**src/rtl/mipi_csi_rx_packet_handler.sv**
```systemverilog
// CSI-2 RX packet handler: parses packet headers, raises sync strobes for short
// packets and forwards the word-count payload bytes of selected long packets.
module mipi_csi_rx_packet_handler (
  input  logic            clk_i,
  input  logic            reset_i,
  input  logic [2:0]      active_lanes_i,
  input  logic [1:0]      vc_filter_i,
  input  logic [3:0][7:0] lane_data_i,
  input  logic [3:0]      lane_valid_i,
  output logic [3:0][7:0] payload_data_o,
  output logic [3:0]      payload_valid_o,
  output logic [5:0]      data_type_o,
  output logic [15:0]     word_count_o,
  output logic            frame_start_o,
  output logic            frame_end_o,
  output logic            line_start_o,
  output logic            line_end_o,
  output logic            line_active_o,
  output logic            err_truncated_o
);

  typedef enum logic [2:0] {IDLE, HEADER, PAYLOAD, CRC, DISCARD} state_e;

  state_e          state_q;
  logic [2:0]      lanes_q, lanes_d;
  logic [2:0]      hcnt_q, hbase, hsum;
  logic [3:0][7:0] hdr_q, hdr_d;
  logic [15:0]     remaining_q;
  logic [1:0]      crc_q;
  logic [2:0]      nvld, fwd, extra, crc_sum;
  logic [3:0]      fwd_mask;
  logic [3:0][7:0] fwd_data;
  logic            any_vld, hdr_done;
  logic [1:0]      hdr_vc;
  logic [5:0]      hdr_dt;
  logic [15:0]     hdr_wc;

  assign any_vld = |lane_valid_i;

  always_comb begin
    lanes_d = lanes_q;
    if (state_q == IDLE)
      lanes_d = (active_lanes_i == 3'd2 || active_lanes_i == 3'd4) ? active_lanes_i : 3'd1;
  end

  // Bytes arrive lane 3 first; each valid active lane fills the next header slot.
  always_comb begin
    hbase = (state_q == IDLE) ? 3'd0 : hcnt_q;
    nvld  = '0;
    hdr_d = hdr_q;
    for (int k = 0; k < 4; k++) begin
      if (k < int'(lanes_d) && lane_valid_i[3-k]) begin
        nvld = nvld + 3'd1;
        hdr_d[hbase[1:0] + 2'(k)] = lane_data_i[3-k];
      end
    end
  end

  assign hsum     = hbase + nvld;
  assign hdr_done = hsum[2];
  assign hdr_vc   = hdr_d[0][7:6];
  assign hdr_dt   = hdr_d[0][5:0];
  assign hdr_wc   = {hdr_d[2], hdr_d[1]};

  // Forward the leading min(N, remaining) lanes; anything behind them is CRC.
  always_comb begin
    fwd      = (remaining_q < 16'(lanes_q)) ? remaining_q[2:0] : lanes_q;
    extra    = (nvld > fwd) ? nvld - fwd : 3'd0;
    crc_sum  = {1'b0, crc_q} + nvld;
    fwd_mask = '0;
    fwd_data = '0;
    for (int k = 0; k < 4; k++)
      fwd_mask[3-k] = (k < int'(fwd)) && lane_valid_i[3-k];
    for (int k = 0; k < 4; k++)
      fwd_data[k] = fwd_mask[k] ? lane_data_i[k] : 8'h00;
  end

  always_ff @(posedge clk_i) begin
    if (reset_i) begin
      state_q         <= IDLE;
      lanes_q         <= 3'd1;
      hcnt_q          <= '0;
      hdr_q           <= '0;
      remaining_q     <= '0;
      crc_q           <= '0;
      payload_data_o  <= '0;
      payload_valid_o <= '0;
      data_type_o     <= '0;
      word_count_o    <= '0;
      frame_start_o   <= 1'b0;
      frame_end_o     <= 1'b0;
      line_start_o    <= 1'b0;
      line_end_o      <= 1'b0;
      line_active_o   <= 1'b0;
      err_truncated_o <= 1'b0;
    end else begin
      payload_data_o  <= '0;
      payload_valid_o <= '0;
      line_active_o   <= 1'b0;
      frame_start_o   <= 1'b0;
      frame_end_o     <= 1'b0;
      line_start_o    <= 1'b0;
      line_end_o      <= 1'b0;
      err_truncated_o <= 1'b0;
      lanes_q         <= lanes_d;
      case (state_q)
        IDLE, HEADER: begin
          if (!any_vld) begin
            hcnt_q <= '0;
            if (state_q == HEADER) begin
              err_truncated_o <= 1'b1;
              state_q         <= IDLE;
            end
          end else begin
            hdr_q  <= hdr_d;
            hcnt_q <= hsum;
            if (!hdr_done) begin
              state_q <= HEADER;
            end else if (hdr_dt < 6'h10) begin
              frame_start_o <= (hdr_dt == 6'h00);
              frame_end_o   <= (hdr_dt == 6'h01);
              line_start_o  <= (hdr_dt == 6'h02);
              line_end_o    <= (hdr_dt == 6'h03);
              state_q       <= DISCARD;
            end else if (hdr_vc != vc_filter_i) begin
              state_q <= DISCARD;
            end else begin
              data_type_o  <= hdr_dt;
              word_count_o <= hdr_wc;
              remaining_q  <= hdr_wc;
              crc_q        <= '0;
              state_q      <= (hdr_wc == 16'd0) ? CRC : PAYLOAD;
            end
          end
        end
        PAYLOAD: begin
          if (!any_vld) begin
            err_truncated_o <= 1'b1;
            state_q         <= IDLE;
          end else begin
            payload_valid_o <= fwd_mask;
            payload_data_o  <= fwd_data;
            line_active_o   <= |fwd_mask;
            remaining_q     <= remaining_q - 16'(fwd);
            if (remaining_q == 16'(fwd)) begin
              if (extra >= 3'd2) begin
                state_q <= DISCARD;
              end else begin
                crc_q   <= extra[1:0];
                state_q <= CRC;
              end
            end
          end
        end
        CRC: begin
          if (!any_vld) begin
            err_truncated_o <= 1'b1;
            state_q         <= IDLE;
          end else if (crc_sum >= 3'd2) begin
            state_q <= DISCARD;
          end else begin
            crc_q <= crc_sum[1:0];
          end
        end
        DISCARD: if (!any_vld) state_q <= IDLE;
        default: state_q <= IDLE;
      endcase
    end
  end

endmodule

```
**config.mk**
```make
export PLATFORM = asap7
export DESIGN_NAME = mipi_csi_rx_packet_handler
export DESIGN_NICKNAME = d
export VERILOG_FILES = /design/src/rtl/mipi_csi_rx_packet_handler.sv
export SDC_FILE = /design/constraint.sdc
export NUM_CORES = 1
export LEC_CHECK = 0
export ABC_AREA = 1
export ABC_CLOCK_PERIOD_IN_PS = 1084
export BUFFER_PORTS_ARGS = -buffer_cell BUFx2_ASAP7_75t_R
export CAP_MARGIN = 20
export CORE_MARGIN = 1.2
export CORE_UTILIZATION = 55
export CORNER = TC
export CTS_CLUSTER_DIAMETER = 20
export DETAILED_ROUTE_END_ITERATION = 10
export PLACE_DENSITY = 0.85
export SETUP_SLACK_MARGIN = 5.0
export SLEW_MARGIN = 10
export SYNTH_ARGS = -nofsm -noshare
export SYNTH_HDL_FRONTEND = slang
export SYNTH_SLANG_ARGS = --single-unit
```
**constraint.sdc**
```tcl
# times in ps, capacitances in fF
create_clock -name clk_i -period 1084 [get_ports clk_i]
set_clock_uncertainty 20 [all_clocks]
set_input_delay 0 -clock clk_i [delete_from_list [all_inputs] [get_ports clk_i]]
set_output_delay 0 -clock clk_i [all_outputs]
set_load 5 [all_outputs]
```
==> results of run 1 <==
## area by class of cell
cell class | count | area, um^2
Clock inverter | 9 | 1.53
Fill cell | 815 | 54.7
Clock buffer | 23 | 4.88
Sequential cell | 115 | 33.5
Timing Repair Buffer | 315 | 23.0
Tap cell | 102 | 2.97
Multi-Input combinational cell | 635 | 66.5
Inverter | 157 | 6.93
## path summary, 6_finish.rpt
kind	from	to	slack (ps)	depth (start not counted)
max	state_q[2]	word_count_o[1]	260	18
min	reset_i	word_count_o[15]	-2	4
max reg2reg	state_q[2]	word_count_o[1]	260	18
min reg2reg	word_count_o[1]	word_count_o[1]	34	1
## power by group through the flow
stage               clock, mW  combinational [mW]  sequential (mW)
global route            0.165               0.675            0.191
finish                  0.161               0.649            0.190
CTS                     0.159               0.640            0.189
global placement            0               0.607            0.193
floorplan                   0               0.552            0.189
detailed placement          0               0.611            0.193
## through the flow
step,hold WS (ps),instances,worst slack (ps),util [%],power (mW)
floorplan,-12.9,945,449,-,0.741
global placement,6.67,1118,293,60.7,0.800
detailed placement,6.88,1118,281,60.7,0.805
CTS,0.599,1356,279,71.8,0.989
global route,1.73,1356,238,71.8,1.03
finish,-2.49,1356,260,71.8,1.00
## layer usage
layer / GRT usage [%] / part of all wire (%) / wire (um) / up-vias
M1: - / - / - / 3679
M2: 28.7 / 31 / 967 / 5139
M3: 28.2 / 50 / 1550 / 907
M4: 4.82 / 15 / 465 / 149
M5: 3.86 / 3.7 / 114 / 6
M6: 0 / 0.097 / 3 / 2
M7: 0.246 / 0.19 / 6 / -
## registers in the layout (all words and copies together), names as in the netlist
name / flops
word_count_o: 16
payload_valid_o: 4
line_start_o: 1
data_type_o: 6
err_truncated_o: 1
payload_data_o: 32
lanes_q: 3
crc_q: 2
frame_start_o: 1
line_end_o: 1
hcnt_q: 3
hdr_q: 24
line_active_o: 1
state_q: 3
frame_end_o: 1
remaining_q: 16
## worst max-delay path: cells and delay by family, from the launching register on
| family | cells | cell delay, ps |
|---|---|---|
| XOR/XNOR | 2 | 78 |
| AND/OR/NAND/NOR | 6 | 300 |
| buffers and inverters | 2 | 52 |
| AO/OA/AOI/OAI | 7 | 218 |
| flip-flops | 1 | 90 |
| adder cells (fa/ha/maj) | 1 | 27 |
## cell usage after synthesis (all sizes together), types with 5 or more instances
library cell / count / area share, %
AND2: 55 / 4.4
AND3: 51 / 4.2
AND4: 5 / 0.46
AO21: 84 / 6.7
AOI21: 105 / 11
AOI211: 13 / 2.1
BUF: 38 / 3.0
DFFHQN: 115 / 30
INV: 157 / 6.3
NAND2: 88 / 7.4
NAND3: 12 / 1.9
NOR2: 70 / 5.8
NOR3: 9 / 1.3
OA21: 46 / 4.3
OAI21: 66 / 7.0
OAI22: 5 / 0.66
OR3: 5 / 0.40
## cell families (layout without fill, tap and decap cells)
kind of cell,count (synthesis),after routing,share of synthesized area (%)
and+or+nand+nor,298,298,26.0
buffers and inverters,195,504,9.30
xor gates and xnor gates,8,8,1.16
AOI/OAI and AO/OA,326,326,32.6
DFF,115,115,30.4
adders and majority gates,3,3,0.555
==> impl_metrics.yaml, run 1 <==
setup_path:
  cp_max_fo: 33
  crit_chain: "NAND2x2 > OAI21x1 > OAI21x1 > AOI21x1 > AND2x2 > INVx1 > AOI21x1 > INVx1 > AOI21x1 > NOR2x1 > AND2x2 > FAx1 > XNOR2x2 > XNOR2x2 > NOR2x1 > NAND2x2 > OAI21x1 > AOI21x1"
  slowest_delay_ps: 104
  critical_path_class: "register to register"
  cp-end-kind: "register"
  required_ps: 1132
  worstSetupStartpointType: "register"
  slowest_stage: "NAND2x2"
  crit_arrival_ps: 872
  cpMostUsedCell: "AOI21x1"
pwr:
  power.switching_mw: 0.493
  clock_power_share_pct: 16.1
  cellPowerDensity_mw_per_mm2: 7180
  power_frac_seq_pct: 19.0
  p_leak_nw: 131
  p_int_mw: 0.507
  pwr-share-comb_pct: 64.9
  p_sw_share_pct: 49.3
  vdd_ir_drop_max_uv: 2930
floorplanning:
  chipWidth_um: 16.6
  initial_core_util_pct: 56.8
  core_area_um2: 194
  fp.dieH_um: 16.6
  core.rowCount: 51
  io_pins: 107
  die_area_um2: 274
clock_tree:
  cts_tree: "done"
  htree_levels: 4
  cts_resized: 0
  cts_hold_buf: 206
  root_buffer: "BUFx4"
  cts_buffers: 17
  cts_sinks: 115
  cts_setup_buffers: 0
  path_clk_slew_ps: 15
  insertion_delay_ps: 87
  ctsLongestPathBuffers: 2
job:
  cap_violations: 0
route:
  drc: 0
  ant_nets: 0
  dr.pass1.iters: 4
  finalWirelength_um: 3110
  drtIter0Drc: 211
  wl_per_cell_um: 2.29
  drt-vias-per-instance: 7.29
  vias: 9882
timing:
  setup_violations: 0
  whs_ps: -2.49
  fmax_mhz: 1210
  tightest_slew_ps: 223
  setup_tns_ps: 0
  finalHoldViolCount: 2
  drv_slew: 0
  fin_crit_sh_pct: 76.0
  rsz0062_at_grt: "false"
  min_period_ps: 824
  slew_headroom_pct: 30.3
finish:
  final_cell_mix: "BUFx2, INVx1, DFFHQNx1"
  mostFrequentLayoutCell: "BUFx2"
  final_area_um2: 139
  syn_to_final_growth_pct: 26.4
  drive_gt1_share_pct: 38.1
  num-nets-final: 1287
  diodes: 0
synth:
  ys_seq_area_share_pct: 30.4
  synthArstFlopShare_pct: 0
  synth_cells: 945
  ys_ff_latch: 115
  ys_warn_count: 1
  synth.avg_cell_area_um2: 0.117
  syn_area_um2: 110
  synthDistinctLibCells: 34
  synthFlopType: "DFFHQNx1"
  synthesis.nets: 991
global_route:
  grt_overflow: 0
  grt.total_usage_pct: 13.6
  grt_pass1_vias: 9172
  grt_max_degree: 56
  grt_pass1_wl_um: 4800
placed_design:
  io_buffers: 106
  dp.final_hpwl_um: 1890
  place_congestion: 0.636
  dpl_cell_area_um2: 118
outcome:
  violations: "negative hold slack"
  status: "finished, violations left"
worst_hold_path:
  min_path_type: "input pin to register"
No activity file was read; power rests on OpenSTA's default activity.
==> inputs of run 2 (changes only) <==
--- a/config.mk
+++ b/config.mk
@@ -6,15 +6,15 @@
 export NUM_CORES = 1
 export LEC_CHECK = 0
 export ABC_AREA = 1
-export ABC_CLOCK_PERIOD_IN_PS = 1084
+export ABC_CLOCK_PERIOD_IN_PS = 665
 export BUFFER_PORTS_ARGS = -buffer_cell BUFx2_ASAP7_75t_R
 export CAP_MARGIN = 20
 export CORE_MARGIN = 1.2
-export CORE_UTILIZATION = 55
+export CORE_UTILIZATION = 54
 export CORNER = TC
 export CTS_CLUSTER_DIAMETER = 20
 export DETAILED_ROUTE_END_ITERATION = 10
-export PLACE_DENSITY = 0.85
+export PLACE_DENSITY = 0.86
 export SETUP_SLACK_MARGIN = 5.0
 export SLEW_MARGIN = 10
 export SYNTH_ARGS = -nofsm -noshare
==> constraint.sdc (replaced) <==
# times in ps, capacitances in fF
create_clock -name clk_i -period 665 [get_ports clk_i]
set_clock_uncertainty 20 [all_clocks]
set_input_delay 0 -clock clk_i [delete_from_list [all_inputs] [get_ports clk_i]]
set_output_delay 0 -clock clk_i [all_outputs]
set_load 5 [all_outputs]
==> run 2 against run 1 <==
The flow now finishes without violations. Final cell count up 2.1%. Register-to-register slack worse by 240 ps. Flip-flop and latch count unchanged. Via count up 1.6%. Utilization down 0.79 points. Wire length up 5.6%. Largest power group unchanged. Sequential power up 63%. Clock power up 66%. Highest routed layer is now M6.
==> impl_metrics.yaml, run 2 (synthesized netlist as in run 1, its figures left out) <==
floorplanning:
  chipWidth_um: 16.7
  io_pins: 107
  die_area_um2: 278
  initial_core_util_pct: 55.3
  fp.dieH_um: 16.7
  core_area_um2: 199
  core.rowCount: 52
timing:
  tightest_slew_ps: 206
  slew_headroom_pct: 35.6
  setup_violations: 0
  min_period_ps: 643
  finalWorstSetupSlack_ps: 22.2
  finalHoldViolCount: 0
  fmax_mhz: 1560
  rsz0062_at_grt: "false"
  fin_crit_sh_pct: 96.7
  drv_slew: 0
  setup_tns_ps: 0
finish:
  final_cells: 1385
  max_flop_register: "payload_data_o"
  diodes: 0
  n_fill_cell: 794
  reg_top3: "payload_data_o x32, hdr_q x24"
  num-nets-final: 1314
  drive_gt1_share_pct: 39.7
  final_cell_mix: "BUFx2, INVx1, DFFHQNx1"
  final_area_um2: 142
  syn_to_final_growth_pct: 28.4
  largest_reg_flops: 32
  mostFrequentLayoutCell: "BUFx2"
worst_hold_path:
  min_path_type: "input pin to register"
global_route:
  grt.total_usage_pct: 14.0
  grt_max_degree: 54
  grt_pass1_vias: 9151
  grt_pass1_wl_um: 4960
  grt_overflow: 0
setup_path:
  required_ps: 714
  worstSetupStartpointType: "register"
  critical_path_class: "register to register"
  crit_arrival_ps: 692
  cp-end-kind: "register"
  cp_max_fo: 21
clock_tree:
  cts_tree: "done"
  cts_buffers: 17
  ctsLongestPathBuffers: 2
  htree_levels: 4
  path_clk_slew_ps: 14
  cts_sinks: 115
  insertion_delay_ps: 84
  root_buffer: "BUFx4"
route:
  dr.pass1.iters: 4
  wl_m4_um: 455
  wl_per_cell_um: 2.37
  finalWirelength_um: 3280
  vias: 10000
  ant_nets: 0
  drtIter0Drc: 247
  wl_m3_um: 1670
  drt-vias-per-instance: 7.25
  wl_m2_um: 1000
  drc: 0
pwr:
  vdd_ir_drop_max_uv: 4560
  cellPowerDensity_mw_per_mm2: 11800
  power_mw: 1.67
  p_leak_nw: 137
placed_design:
  dp_cells: 1138
  dpl_cell_area_um2: 120
  io_buffers: 106
  dp.final_hpwl_um: 1970
  place_congestion: 0.595
  dp_slack_ps: -2.39
job:
  cap_violations: 0
outcome:
  status: "finished, final reports clean"
-- run 2: changes by cell type in the layout (fill, tap and decap cells not counted), moves of 2 or more --
cell / previous run / this run
INVx3: 2 / 5
BUFx6f: 0 / 4
BUFx3: 3 / 27
INVx5: 3 / 1
DFFHQNx2: 0 / 3
CKINVDCx5p33: 3 / 0
DFFHQNx1: 115 / 112
-- run 2: final cells by class --
class                   instances  area (um^2)  share of cell area [%]
clock buffers                  25         5.31                    3.75
repair buffers                342         25.6                    18.1
inverters                     157         6.94                    4.90
multi-input cells             635         66.5                    47.0
well taps                     104         3.03                    2.14
clock inverters                 7        0.627                   0.443
flip-flops and latches        115         33.6                    23.7
-- run 2: per-layer routing --
layer	GRT usage, %	vias to the layer above	share of wire, %
M1	-	3733	-
M2	29.9	5213	30
M3	29.8	946	51
M4	3.83	145	14
M5	4.46	8	4.4
M6	0	0	0.12
M7	0	-	0
-- run 2: worst paths after layout --
path / end / start / depth (start not counted) / slack (ps)
worst max-delay path: remaining_q[10] / state_q[0] / 21 / 22
worst min register to register: word_count_o[1] / word_count_o[1] / 1 / 33
worst min-delay path: lanes_q[2] / reset_i / 7 / 2
worst max register to register: remaining_q[10] / state_q[0] / 21 / 22
-- run 2: critical path: stages, from the launching register on --
cell,delay [ps]
DFFHQNx2,73
INVx3,23
OAI21x1,20
OAI21x1,25
AOI21x1,22
AND2x2,34
INVx1,28
AOI21x1,23
INVx1,22
AOI21x1,26
NOR2x1,22
AND2x2,30
FAx1,26
XNOR2x2,43
XNOR2x2,33
AOI22x1,19
OAI21x1,21
INVx2,14
NAND2x2,11
BUFx3,39
AO21x1,34
AOI21x1,14
-- run 2: stage by stage --
| step | utilization, % | hold slack [ps] |
|---|---|---|
| after floorplan | - | -12.9 |
| after global routing | 71.0 | 1.06 |
| after CTS | 70.5 | 0.160 |
| after global placement | 60.0 | 6.64 |
| final | 71.0 | 2.49 |
| after detailed placement | 60.0 | 6.73 |
-- run 2: what timing repair did --
item | CTS | global route
hold buffers | 205 | 0
pin swaps | 0 | 2
endpoints found under the hold margin | 114 | 0
gates resized for setup | 1 | 3
setup buffers | 0 | 10
endpoints found under the setup margin | 14 | 32
-- run 2: where the power goes --
part | internal, mW | switching, mW
registers | 0.275 | 0.0350
logic | 0.412 | 0.684
clock network | 0.171 | 0.0966
==> inputs of run 3 (changes only) <==
--- a/config.mk
+++ b/config.mk
@@ -12,11 +12,11 @@
 export CORE_MARGIN = 1.2
 export CORE_UTILIZATION = 54
 export CORNER = TC
+export CTS_BUF_LIST = BUFx16f_ASAP7_75t_R
 export CTS_CLUSTER_DIAMETER = 20
 export DETAILED_ROUTE_END_ITERATION = 10
 export PLACE_DENSITY = 0.86
 export SETUP_SLACK_MARGIN = 5.0
-export SLEW_MARGIN = 10
 export SYNTH_ARGS = -nofsm -noshare
 export SYNTH_HDL_FRONTEND = slang
 export SYNTH_SLANG_ARGS = --single-unit
--- a/constraint.sdc
+++ b/constraint.sdc
@@ -3,4 +3,4 @@
 set_clock_uncertainty 20 [all_clocks]
 set_input_delay 0 -clock clk_i [delete_from_list [all_inputs] [get_ports clk_i]]
 set_output_delay 0 -clock clk_i [all_outputs]
-set_load 5 [all_outputs]
+set_load 0.5 [all_outputs]
==> run 3 against run 2 <==
Flip-flop and latch count unchanged. Global-route usage down 1.0 points. Cell area down 2.9%. Die area unchanged. Largest power group unchanged. Clock power up 20%.
==> impl_metrics.yaml, run 3 (synthesized netlist as in run 1, its figures left out) <==
route:
  drc: 0
  routed.top_layer: "M5"
  wl_m4_um: 411
  finalWirelength_um: 3030
  wl_m2_um: 961
  ant_nets: 0
  drt-vias-per-instance: 7.22
  drtIter0Drc: 173
  vias: 9445
  wl_per_cell_um: 2.31
  dr.pass1.iters: 4
  wl_m3_um: 1550
pwr:
  cellPowerDensity_mw_per_mm2: 12300
  power_mw: 1.69
  p_leak_nw: 134
  vdd_ir_drop_max_uv: 4520
setup_path:
  ff2ff_setup_slack_ps: 17
  worstSetupStartpointType: "register"
  crit_chain: "INVx3 > OAI21x1 > OAI21x1 > AOI21x1 > AND2x2 > INVx1 > AOI21x1 > INVx1 > AOI21x1 > NOR2x1 > AND2x2 > FAx1 > XNOR2x2 > XNOR2x2 > AOI22x1 > OAI21x1 > INVx2 > NAND2x2 > BUFx3 > AO21x1 > AOI21x1"
  crit_arrival_ps: 671
  critical_path_class: "register to register"
  path_depth: 21
  slowest_stage: "DFFHQNx2"
  r2r-start: "state_q[0]"
  cp_num_buf_inv: 5
  cpMostUsedCell: "AOI21x1"
  required_ps: 689
  r2r_end: "remaining_q[10]"
  worstRegToRegCells: 21
  cp_max_fo: 21
  cp-end-kind: "register"
  critical_path.top_delay_family: "compound AO/OA/AOI/OAI gates"
  slowest_delay_ps: 72
floorplanning:
  fp.dieH_um: 16.7
  die_area_um2: 278
  io_pins: 107
  core.rowCount: 52
  core_area_um2: 199
  chipWidth_um: 16.7
  initial_core_util_pct: 55.3
placed_design:
  io_buffers: 106
  place_congestion: 0.595
  dp.final_hpwl_um: 1970
timing:
  fmax_mhz: 1540
  min_period_ps: 648
  drv_slew: 0
  finalHoldViolCount: 0
  setup_violations: 0
  fin_crit_sh_pct: 97.4
  setup_tns_ps: 0
  slew_headroom_pct: 35.0
  tightest_slew_ps: 208
outcome:
  status: "finished, final reports clean"
clock_tree:
  insertion_delay_ps: 60
  path_clk_slew_ps: 11
  ctsLongestPathBuffers: 2
  cts_buffers: 17
  cts_tree: "done"
  cts_sinks: 115
  root_buffer: "BUFx16f"
  htree_levels: 4
finish:
  largest_reg_flops: 32
  final_cell_mix: "BUFx2, INVx1, DFFHQNx1"
  diodes: 0
  mostFrequentLayoutCell: "BUFx2"
  fin_util_pct: 68.9
  reg_top3: "payload_data_o x32, hdr_q x24"
  drive_gt1_share_pct: 35.8
  max_flop_register: "payload_data_o"
  num-nets-final: 1238
  syn_to_final_growth_pct: 24.6
job:
  cap_violations: 0
global_route:
  grt.total_usage_pct: 13.0
  grt_pass1_vias: 8717
  grt_overflow: 0
  grt_max_degree: 54
  grt_pass1_wl_um: 4610
worst_hold_path:
  hold_depth: 6
  worstHoldStart: "lane_data_i[20]"
  min_path_type: "input pin to register"
  hold_end: "hdr_q[20]"
==> run 3: cell count changes in the layout (fill, tap and decap cells not counted), sizes merged <==
cell,delta
INV,+5
BUF,-81
==> run 3: area by class of cell <==
cell class / count / area [um^2]
Clock buffer: 20 / 6.42
Tap cell: 104 / 3.03
Clock inverter: 12 / 0.904
Fill cell: 860 / 62.0
Timing Repair Buffer: 266 / 20.1
Inverter: 157 / 6.94
Multi-Input combinational cell: 635 / 66.5
Sequential cell: 115 / 33.6
==> run 3: worst min-delay path: cells and delay by family <==
family | cells | cell delay, ps
AO/OA/AOI/OAI | 4 | 55
buffers and inverters | 2 | 40
==> run 3: how the worst max path moves through the flow <==
stage	start	to	slack [ps]
floorplan	state_q[0]	remaining_q[11]	30
global placement	state_q[0]	remaining_q[10]	9
detailed placement	state_q[0]	remaining_q[11]	-2
CTS	state_q[0]	remaining_q[6]	11
global route	state_q[0]	remaining_q[2]	-0.8
finish	state_q[0]	remaining_q[10]	17
==> run 3: report_power, final <==
part | leakage (nW) | internal, mW | switching [mW]
sequential | 25.5 | 0.276 | 0.0344
combinational | 96.9 | 0.394 | 0.667
clock | 11.2 | 0.212 | 0.111
==> run 3: timing repair <==
item	4_1_cts	5_1_grt
endpoints found under the hold margin	78	0
pin swaps	0	2
resized for setup	2	2
endpoints found under the setup margin	14	30
setup buffers	0	9
hold buffers	130	0
==> run 3: per-stage QoR <==
| step | cell area, um^2 | instances | worst slack (ps) | hold slack (ps) |
|---|---|---|---|---|
| floorplan | 110 | 945 | 29.7 | -12.9 |
| global placement | 120 | 1138 | 9.09 | 6.64 |
| detailed placement | 120 | 1138 | -2.39 | 6.73 |
| CTS | 136 | 1300 | 10.6 | 0.194 |
| global route | 137 | 1309 | -0.782 | 1.18 |
| finish | 137 | 1309 | 17.2 | 4.28 |
==> run 3: routing by layer <==
| layer | vias up | global-route usage (%) |
|---|---|---|
| M7 | - | 0 |
| M4 | 114 | 3.09 |
| M5 | 0 | 3.67 |
| M2 | 4982 | 28.2 |
| M6 | 0 | 0 |
| M3 | 768 | 27.9 |
| M1 | 3581 | - |
